File: config.mk
export PLATFORM = ihp-sg13g2
export DESIGN_NAME = input_register
export DESIGN_NICKNAME = d
export VERILOG_FILES = /design/src/rtl/input_register.sv
export SDC_FILE = /design/constraint.sdc
export NUM_CORES = 1
export LEC_CHECK = 0
export ABC_AREA = 1
export BUFFER_PORTS_ARGS = -buffer_cell sg13g2_buf_2
export CORE_ASPECT_RATIO = 1.75
export CORE_MARGIN = 20
export CORE_UTILIZATION = 40
export CTS_CLUSTER_DIAMETER = 50
export CTS_CLUSTER_SIZE = 4
export DETAILED_ROUTE_END_ITERATION = 8
export PLACE_DENSITY = 0.62
export REMOVE_ABC_BUFFERS = 1
export SLEW_MARGIN = 0
export SYNTH_ARGS = -nofsm -noshare
export SYNTH_HDL_FRONTEND = slang
export SYNTH_SLANG_ARGS = --single-unit
File: constraint.sdc
create_clock -name clock -period 0.85 [get_ports clock]
set_input_delay 0.1275 -clock clock [delete_from_list [all_inputs] [get_ports clock]]
set_output_delay 0.1275 -clock clock [all_outputs]
set_load 0.02 [all_outputs]
File: src/rtl/input_register.sv
// Receive side of the 16-bit I/O path: synchronizes switch data and a bouncy enter button,
// debounces the button and captures one word per press into a read-consumed holding register.
module input_register #(
    parameter int WIDTH           = 16,
    parameter int DEBOUNCE_CYCLES = 16
) (
    input  logic             clock,
    input  logic             reset_n,
    input  logic [WIDTH-1:0] data_pins,
    input  logic             strobe_pin,
    input  logic             inputRead,
    output logic [WIDTH-1:0] data_out,
    output logic             data_valid,
    output logic             overrun
);

    localparam int            CW   = $clog2(DEBOUNCE_CYCLES + 1);
    localparam logic [CW-1:0] TERM = CW'(DEBOUNCE_CYCLES - 1);

    logic [WIDTH-1:0] data_sync;
    logic [1:0]       strobe_ff_reg;
    logic             strobe_sync;

    for (genvar gi = 0; gi < WIDTH; gi++) begin : g_data_sync
        logic [1:0] sync_reg;
        always_ff @(posedge clock or negedge reset_n) begin
            if (!reset_n) begin
                sync_reg <= '0;
            end else begin
                sync_reg <= {sync_reg[0], data_pins[gi]};
            end
        end
        assign data_sync[gi] = sync_reg[1];
    end

    always_ff @(posedge clock or negedge reset_n) begin
        if (!reset_n) begin
            strobe_ff_reg <= '0;
        end else begin
            strobe_ff_reg <= {strobe_ff_reg[0], strobe_pin};
        end
    end
    assign strobe_sync = strobe_ff_reg[1];

    // Debouncer: a run of DEBOUNCE_CYCLES mismatching samples flips strobe_db; any match restarts.
    logic          strobe_db;
    logic          strobe_db_next;
    logic          strobe_db_q;
    logic [CW-1:0] db_count_reg;
    logic [CW-1:0] db_count_next;
    logic          press;

    always_comb begin
        strobe_db_next = strobe_db;
        db_count_next  = db_count_reg;
        if (strobe_sync == strobe_db) begin
            db_count_next = '0;
        end else if (db_count_reg == TERM) begin
            strobe_db_next = strobe_sync;
            db_count_next  = '0;
        end else begin
            db_count_next = db_count_reg + CW'(1);
        end
    end

    always_ff @(posedge clock or negedge reset_n) begin
        if (!reset_n) begin
            strobe_db    <= 1'b0;
            strobe_db_q  <= 1'b0;
            db_count_reg <= '0;
        end else begin
            strobe_db    <= strobe_db_next;
            strobe_db_q  <= strobe_db;
            db_count_reg <= db_count_next;
        end
    end

    assign press = strobe_db & ~strobe_db_q;

    // A press takes priority over a read; a simultaneous read only suppresses the overrun flag.
    logic [WIDTH-1:0] data_out_next;
    logic             data_valid_next;
    logic             overrun_next;

    always_comb begin
        data_out_next   = data_out;
        data_valid_next = data_valid;
        overrun_next    = overrun;
        if (press) begin
            data_out_next   = data_sync;
            data_valid_next = 1'b1;
            overrun_next    = overrun | (data_valid & ~inputRead);
        end else if (inputRead) begin
            data_valid_next = 1'b0;
            overrun_next    = 1'b0;
        end
    end

    always_ff @(posedge clock or negedge reset_n) begin
        if (!reset_n) begin
            data_out   <= '0;
            data_valid <= 1'b0;
            overrun    <= 1'b0;
        end else begin
            data_out   <= data_out_next;
            data_valid <= data_valid_next;
            overrun    <= overrun_next;
        end
    end

endmodule

==> run_results.csv, run 1 <==
group,metric,value,unit
power_and_ir_drop,clkPwrFrac,0.349,
power_and_ir_drop,switching_share,0.137,
sta,final_hold_viol_count,0,
placed_design,gp_congestion,0.494,
synth,yosys_warnings,1,
sta,holdWs,0.0487,ns
worst_hold_path,hp-start,"inputRead",
sta,min_period,0.793,ns
sta,rsz0062_at_grt,"false",
clocking,cts_tree,"done",
floorplanning,std_cell_rows,32,
power_and_ir_drop,power.total,6.23,mW
global_routing,overflow,0,
placed_design,preCtsSetupSlack,0.0586,ns
final_layout,mostFrequentLayoutCells,"59 x dfrbpq_1, 41 x buf_2, 23 x buf_8",
final_layout,fin_area,0.00470,mm^2
floorplanning,tapCellCount,0,
power_and_ir_drop,peakVddDrop,0.00714,V
detailed_routing,drt_iter0_drc,35,
detailed_routing,wl_metal4,22,um
worst_hold_path,whs_path_depth,4,
clocking,cts_setup_buffers,0,
synth,synth_area,0.00349,mm^2
synth,synth_largest_area_cell,"dfrbpq_1",
detailed_routing,via_count,994,
worst_setup_path,arrival,1.00,ns
floorplanning,chipHeight,164,um
detailed_routing,dr_wl_metal3,1710,um
global_routing,grt_pass1_wl,7800,um
placed_design,dp_hpwl,3700,um
final_layout,final_common_cell,"dfrbpq_1",
clocking,htreeDepth,4,
sta,worst_pin_slew,0.182,ns
synth,synth-seq-cells,59,
power_and_ir_drop,p_seq_frac,0.617,
sta,max_freq,1.26,GHz
clocking,clk_latency,0.32,ns
worst_setup_path,timing.rr.end,"data_out[8]$_DFFE_PN0P_",
worst_setup_path,critPathSlowestCell,"dfrbpq_1",
sta,period_share,0.933,
synth,yosysSeqAreaShare,0.827,
worst_setup_path,reg2reg_depth,3,
placed_design,io_buffer_count,37,
clocking,cts.sinks,59,
power_and_ir_drop,p_leak,276,nW
run_status,violations,"max-fanout violations",
synth,syn_avg_cell_area,33.3,um^2
sta,tns,0,ns
worst_setup_path,cp.buffers_inverters,1,
worst_setup_path,setup.worst_path.start,"strobe_db$_DFFE_PN0P_",
clocking,root_buffer,"buf_4",
sta,slew_viol_final,0,
worst_hold_path,min_to,"overrun$_DFFE_PN0P_",
synth,synth_area_leaders,"dfrbpq_1 83%, mux2_2 4.6%, mux2_1 4.2%",
detailed_routing,drtPass1Iterations,3,
detailed_routing,drt_wl_total,4950,um
final_layout,utilization,0.554,
synth,yosysUniqueCellTypes,16,
worst_setup_path,worstSetupStartpointType,"flop",
clocking,clk_pin_slew,0.03,ns
floorplanning,ios,38,
clocking,cts_buffers,17,
clocking,clock_path_buffers,2,
global_routing,grt_max_degree,17,
power_and_ir_drop,p_sw,0.854,mW
worst_setup_path,crit_type,"reg -> reg",
final_layout,layout.nets,211,
global_routing,grt_pass1_vias,1145,
detailed_routing,drc,0,
worst_setup_path,timing.rr.start,"strobe_db$_DFFE_PN0P_",
final_layout,final_cells,194,
sta,fin_worst_skew,0.00356,ns
global_routing,antenna_found_initial,0,
floorplanning,dieArea,0.0181,mm^2
detailed_routing,post_drt_wl_per_cell,25.5,um
floorplanning,initial_utilization,0.412,
floorplanning,die_x,111,um
worst_setup_path,path_cells,"nor2b_2 -> buf_2 -> mux2_1",
final_layout,layout-drive-gt1-share,0.392,
synth,synth_top_area_share,0.827,
power_and_ir_drop,powerDensity,1330,mW/mm^2
worst_setup_path,cp_slowest_stage_delay,0.18,ns
worst_setup_path,required,1.05,ns
final_layout,syn2layout_area_growth,34.5,%
sta,drv_fanout,1,
detailed_routing,ant_nets,0,
run_status,status,"complete, but fails checks",
run,cap_violations,0,
worst_setup_path,rrSetupSlack,0.06,ns
worst_setup_path,crit_path_max_fanout,5,
worst_setup_path,cpLargestDelayFamily,"flip-flops",
global_routing,track_usage,0.0435,
sta,setup_viol,0,
placed_design,post-place-cells,155,
final_layout,largest_reg_flops,32,
power_and_ir_drop,p_int,5.38,mW
worst_setup_path,endpoint_kind,"flop",
sta,fin_ws,0.0574,ns
sta,slew_headroom,0.927,
worst_hold_path,hold_path_class,"in -> reg",
placed_design,dpl_cell_area,0.00400,mm^2
final_layout,nFillCells,431,
final_layout,antennaDiodeCount,0,
detailed_routing,metal2Wirelength,3220,um
synth,synthCells,105,
power_and_ir_drop,pwr-share-comb,0.033,
floorplanning,core_area,0.00848,mm^2
detailed_routing,via_per_inst,5.12,
## per-layer routing
metal,GRT usage,share of wire,up-vias
Metal2,0.127,0.65,415
Metal4,0,0.0044,0
Metal5,0,0,-
Metal3,0.0567,0.35,4
Metal1,-,-,575
## synthesized netlist by cell type
| cell | count |
|---|---|
| nor3_1 | 3 |
| xor2_1 | 1 |
| mux2_1 | 8 |
| mux2_2 | 8 |
| nor2b_1 | 2 |
| nor2b_2 | 1 |
| nor2_1 | 7 |
| nand3_1 | 2 |
| buf_16 | 1 |
| buf_8 | 1 |
| a21o_1 | 1 |
| nand2_1 | 1 |
| a21oi_1 | 3 |
| inv_1 | 6 |
| dfrbpq_1 | 59 |
| o21ai_1 | 1 |
## worst register-to-register path, stage by stage (launching register included)
cell and delay (ns):
dfrbpq_1 0.18, nor2b_2 0.17, buf_2 0.16, mux2_1 0.17
## cell families after synthesis
kind of cell    Yosys count  synth area share
flops                    59             0.827
xor+xnor                  1           0.00415
buf+inv                   8            0.0291
simple gates             16            0.0384
mux                      16            0.0872
compound gates            5            0.0140
## worst max-delay path by stage
stage / endpoint / slack (ns) / depth (start not counted)
final: data_out[8]$_DFFE_PN0P_ / 0.06 / 3
after global routing: overrun$_DFFE_PN0P_ / 0.01 / 5
after CTS: data_out[8]$_DFFE_PN0P_ / 0.05 / 3
after detailed placement: data_out[12]$_DFFE_PN0P_ / 0.06 / 3
after global placement: data_out[8]$_DFFE_PN0P_ / 0.09 / 3
after floorplan: data_out[0]$_DFFE_PN0P_ / -0.06 / 2
## layout make-up
cell class / instances / area [um^2] / share of cell area
clock buffer: 17 / 392 / 0.0834
clock inverter: 5 / 27.2 / 0.00579
inverter: 6 / 32.7 / 0.00695
multi-input combinational: 38 / 506 / 0.108
sequential: 59 / 2890 / 0.615
timing repair buffer: 69 / 851 / 0.181
## timing repair
action / in CTS / in global routing
resized for setup: 0 / 1
endpoints found under the hold margin: 17 / 0
endpoints found under the setup margin: 0 / 1
hold buffers: 17 / 0
## power by group through the flow
stage | Combinational, mW | Clock (mW) | Sequential (mW)
after floorplan | 0.0269 | 0 | 3.89
after global placement | 0.157 | 0 | 3.88
after detailed placement | 0.163 | 0 | 3.88
after CTS | 0.212 | 2.22 | 3.85
after global routing | 0.224 | 2.34 | 3.85
final | 0.208 | 2.18 | 3.85
Note: power is estimated with default switching activity, not from simulation.
==> run 2: changes to the inputs <==
Clock period 0.85 ns to 0.8 ns, I/O delays scaled along.
==> run_results.csv, run 2 (same netlist as run 1, synthesis figures left out) <==
group,metric,value,unit
sta,final_hold_viol_count,0,
sta,fin_worst_skew,0.00345,ns
sta,fin_ws,0.0412,ns
sta,drv_fanout,1,
sta,slew_viol_final,0,
final_layout,antennaDiodeCount,0,
worst_setup_path,arrival,0.96,ns
detailed_routing,post_drt_wl_per_cell,25.2,um
clocking,clock_path_buffers,2,
power_and_ir_drop,p_leak,275,nW
sta,holdWs,0.0334,ns
clocking,cts_tree,"done",
detailed_routing,drt_wl_total,4950,um
sta,slew_headroom,0.928,
clocking,clk_latency,0.32,ns
final_layout,final_cells,196,
final_layout,final_common_cell,"dfrbpq_1",
final_layout,layout-drive-gt1-share,0.388,
placed_design,preCtsSetupSlack,0.0150,ns
global_routing,grt_max_degree,17,
final_layout,nFillCells,430,
global_routing,overflow,0,
worst_setup_path,crit_type,"reg -> reg",
run,cap_violations,0,
detailed_routing,drt_iter0_drc,33,
worst_setup_path,endpoint_kind,"flop",
detailed_routing,drc,0,
sta,setup_viol,0,
detailed_routing,via_per_inst,5.13,
placed_design,io_buffer_count,37,
floorplanning,dieArea,0.0181,mm^2
worst_hold_path,hold_path_class,"in -> reg",
run_status,status,"complete, but fails checks",
detailed_routing,via_count,1005,
run_status,violations,"max-fanout violations",
detailed_routing,ant_nets,0,
power_and_ir_drop,peakVddDrop,0.0342,V
floorplanning,chipHeight,164,um
sta,max_freq,1.32,GHz
global_routing,track_usage,0.0426,
clocking,cts_buffers,17,
placed_design,gp_congestion,0.494,
floorplanning,initial_utilization,0.412,
clocking,cts.sinks,59,
detailed_routing,dr_wl_metal3,1790,um
clocking,clk_pin_slew,0.03,ns
clocking,root_buffer,"buf_4",
worst_setup_path,cp_slowest_stage_delay,0.18,ns
worst_setup_path,cp.buffers_inverters,1,
floorplanning,ios,38,
worst_setup_path,required,1.00,ns
sta,period_share,0.949,
worst_setup_path,worstSetupStartpointType,"flop",
floorplanning,tapCellCount,0,
floorplanning,core_area,0.00848,mm^2
final_layout,mostFrequentLayoutCells,"59 x dfrbpq_1, 39 x buf_2, 25 x buf_8",
sta,worst_pin_slew,0.180,ns
floorplanning,std_cell_rows,32,
final_layout,layout.nets,213,
sta,min_period,0.759,ns
detailed_routing,drtPass1Iterations,3,
placed_design,dp_hpwl,3590,um
clocking,htreeDepth,4,
power_and_ir_drop,powerDensity,1400,mW/mm^2
worst_setup_path,path_cells,"nor2b_2 -> buf_4 -> mux2_1",
placed_design,post-place-cells,155,
floorplanning,die_x,111,um
worst_setup_path,crit_path_max_fanout,5,
global_routing,antenna_found_initial,0,
detailed_routing,metal2Wirelength,3150,um
detailed_routing,wl_metal4,5,um
worst_setup_path,cpLargestDelayFamily,"flip-flops",
final_layout,largest_reg_flops,32,
sta,rsz0062_at_grt,"true",
worst_setup_path,critPathSlowestCell,"dfrbpq_1",
global_routing,grt_pass1_vias,1123,
final_layout,syn2layout_area_growth,35.7,%
global_routing,grt_pass1_wl,7670,um
==> run 2: cell count changes in the layout (fill, tap and decap cells not counted), sizes merged <==
cell,before,now
buf,69,71
==> run 2: layout make-up <==
class                      instances  area (um^2)  share of cell area
clock buffer                      17          392              0.0826
clock inverter                     5         27.2             0.00574
inverter                           6         32.7             0.00689
multi-input combinational         38          506               0.107
sequential                        59         2890               0.609
timing repair buffer              71          894               0.189
==> run 2: metal layers <==
| metal | global-route usage | share of wire | up-vias |
|---|---|---|---|
| Metal5 | 0 | 0 | - |
| Metal1 | - | - | 576 |
| Metal3 | 0.0571 | 0.36 | 2 |
| Metal2 | 0.123 | 0.64 | 427 |
| Metal4 | 0 | 0.0010 | 0 |
==> run 2: worst reg2reg max path, stage delays in order (launching register included) <==
cell and delay, ns:
dfrbpq_1 0.18, nor2b_2 0.16, buf_4 0.15, mux2_1 0.16
==> run 2: power breakdown <==
part	total, mW	internal, mW	switching, mW
sequential	4.09	4.06	0.0250
combinational	0.229	0.141	0.0881
clock	2.32	1.52	0.803
total	6.64	5.72	0.917
==> run 2: worst paths after layout <==
check | start | endpoint | slack, ns | cells past startpoint
max | strobe_db$_DFFE_PN0P_ | data_out[14]$_DFFE_PN0P_ | 0.04 | 3
min | inputRead | data_valid$_DFFE_PN0P_ | 0.03 | 3
max in group asynchronous | reset_n | g_data_sync[1].sync_reg[1]$_DFF_PN0_ | 0.51 | 3
min in group asynchronous | reset_n | g_data_sync[8].sync_reg[0]$_DFF_PN0_ | 0.06 | 1
max reg2reg | strobe_db$_DFFE_PN0P_ | data_out[14]$_DFFE_PN0P_ | 0.04 | 3
min reg2reg | g_data_sync[15].sync_reg[0]$_DFF_PN0_ | g_data_sync[15].sync_reg[1]$_DFF_PN0_ | 0.19 | 0
==> run 2: stage by stage <==
stage	area (um^2)	total power, mW	setup TNS [ns]	util
6_report	4740	6.64	0	0.560
5_1_grt	4740	6.84	-0.00872	0.560
4_1_cts	4720	6.69	0	0.557
3_5_place_dp	4030	4.30	0	0.475
3_3_place_gp	4030	4.29	0	0.475
2_1_floorplan	3430	4.16	-1.52	-
==> run 2: repair_timing <==
action | CTS | global route
hold buffers | 17 | 0
gates resized for setup | 0 | 1
setup buffers | 0 | 2
hold endpoints to repair | 17 | 0
setup endpoints to repair | 0 | 13
==> run 3: changes to the inputs <==
Clock period 0.8 ns to 0.9 ns, I/O delays scaled along.
==> run_results.csv, run 3 (same netlist as run 1, synthesis figures left out) <==
group,metric,value,unit
sta,drv_fanout,1,
floorplanning,chipHeight,164,um
worst_setup_path,timing.rr.end,"data_out[12]$_DFFE_PN0P_",
detailed_routing,via_count,1003,
sta,slew_viol_final,0,
worst_setup_path,timing.rr.start,"strobe_db$_DFFE_PN0P_",
worst_setup_path,endpoint_kind,"flop",
placed_design,post-place-cells,155,
floorplanning,tapCellCount,0,
final_layout,utilization,0.549,
sta,tns,0,ns
power_and_ir_drop,power.total,5.87,mW
worst_setup_path,crit_path_end,"data_out[12]$_DFFE_PN0P_",
detailed_routing,drt_iter0_drc,39,
sta,setup_viol,0,
final_layout,fin_area,0.00465,mm^2
detailed_routing,ant_nets,0,
sta,fin_worst_skew,0.00287,ns
run,cap_violations,0,
detailed_routing,drc,0,
worst_setup_path,arrival,1.00,ns
worst_hold_path,whs_path_depth,4,
final_layout,nFillCells,438,
worst_setup_path,worstSetupStartpointType,"flop",
floorplanning,dieArea,0.0181,mm^2
worst_setup_path,required,1.10,ns
floorplanning,std_cell_rows,32,
clocking,cts_tree,"done",
global_routing,antenna_found_initial,0,
worst_setup_path,rrSetupSlack,0.10,ns
sta,min_period,0.799,ns
final_layout,antennaDiodeCount,0,
final_layout,final_cells,194,
floorplanning,ios,38,
floorplanning,initial_utilization,0.412,
final_layout,layout.nets,211,
clocking,cts_setup_buffers,0,
power_and_ir_drop,pwr-share-comb,0.032,
power_and_ir_drop,switching_share,0.136,
clocking,htreeDepth,4,
detailed_routing,drtPass1Iterations,3,
detailed_routing,wl_metal4,0,um
final_layout,largest_reg_flops,32,
worst_setup_path,crit_type,"reg -> reg",
placed_design,dp_hpwl,3590,um
sta,rsz0062_at_grt,"false",
sta,final_hold_viol_count,0,
power_and_ir_drop,powerDensity,1260,mW/mm^2
global_routing,grt_pass1_wl,7380,um
global_routing,overflow,0,
final_layout,syn2layout_area_growth,33.1,%
placed_design,dpl_cell_area,0.00396,mm^2
sta,holdWs,0.0530,ns
clocking,clk_pin_slew,0.03,ns
power_and_ir_drop,peakVddDrop,0.00948,V
global_routing,grt_pass1_vias,1129,
final_layout,mostFrequentLayoutCells,"59 x dfrbpq_1, 41 x buf_2, 19 x buf_8",
power_and_ir_drop,p_sw,0.801,mW
detailed_routing,drt_wl_total,4760,um
floorplanning,die_x,111,um
detailed_routing,via_per_inst,5.17,
detailed_routing,dr_wl_metal3,1800,um
clocking,root_buffer,"buf_4",
placed_design,preCtsSetupSlack,0.103,ns
worst_setup_path,reg2reg_depth,3,
detailed_routing,post_drt_wl_per_cell,24.5,um
clocking,cts_resized,0,
floorplanning,core_area,0.00848,mm^2
sta,max_freq,1.25,GHz
sta,period_share,0.888,
run_status,status,"complete, but fails checks",
sta,worst_pin_slew,0.183,ns
global_routing,grt_max_degree,17,
sta,fin_ws,0.101,ns
power_and_ir_drop,clkPwrFrac,0.350,
clocking,clock_path_buffers,2,
power_and_ir_drop,p_leak,278,nW
final_layout,final_common_cell,"dfrbpq_1",
clocking,cts_buffers,17,
detailed_routing,metal2Wirelength,2960,um
power_and_ir_drop,p_int,5.07,mW
worst_hold_path,hold_path_class,"in -> reg",
global_routing,track_usage,0.0411,
sta,slew_headroom,0.927,
worst_setup_path,setup.worst_path.start,"strobe_db$_DFFE_PN0P_",
run_status,violations,"max-fanout violations",
power_and_ir_drop,p_seq_frac,0.619,
clocking,cts.sinks,59,
placed_design,gp_congestion,0.494,
clocking,clk_latency,0.32,ns
final_layout,layout-drive-gt1-share,0.381,
placed_design,io_buffer_count,37,
clocking,ctsHoldBuffers,17,
worst_setup_path,crit_path_max_fanout,5,
-- run 3: cell types whose count changed in the layout (fill, tap and decap cells not counted), sizes merged --
cell / previous run / this run
buf: 71 / 69
-- run 3: layout make-up --
class,count,area [um^2],share of cell area
Sequential cell,59,2890,0.621
Timing Repair Buffer,69,807,0.174
Multi-Input combinational cell,38,503,0.108
Clock buffer,17,392,0.0842
Inverter,6,32.7,0.00702
Clock inverter,5,27.2,0.00585
-- run 3: layer usage --
layer | global-route usage | part of all wire | vias to the layer above
Metal4 | 0 | 0 | 0
Metal2 | 0.114 | 0.62 | 432
Metal3 | 0.0583 | 0.38 | 0
Metal5 | 0 | 0 | -
Metal1 | - | - | 571
-- run 3: worst min-delay path by stage --
stage                                                     start                               endpoint  slack (ns)
final                                                 inputRead                    overrun$_DFFE_PN0P_        0.05
after global routing                                    reset_n   g_data_sync[8].sync_reg[0]$_DFF_PN0_        0.05
after CTS                                             inputRead                    overrun$_DFFE_PN0P_        0.04
after detailed placement   g_data_sync[2].sync_reg[0]$_DFF_PN0_   g_data_sync[2].sync_reg[1]$_DFF_PN0_        0.18
after global placement    g_data_sync[11].sync_reg[0]$_DFF_PN0_  g_data_sync[11].sync_reg[1]$_DFF_PN0_        0.18
after floorplan                                    data_pins[0]   g_data_sync[0].sync_reg[0]$_DFF_PN0_        0.17
-- run 3: power by group through the flow --
stage | registers (mW) | logic (mW) | clock network (mW)
detailed placement | 3.66 | 0.143 | 0
global placement | 3.66 | 0.137 | 0
floorplan | 3.67 | 0.0254 | 0
CTS | 3.63 | 0.189 | 2.10
finish | 3.63 | 0.185 | 2.05
global route | 3.64 | 0.199 | 2.19
-- run 3: critical path, cell delays in order, from the launching register on --
cell and delay [ns]:
dfrbpq_1 0.18, nor2b_2 0.17, buf_2 0.16, mux2_1 0.18
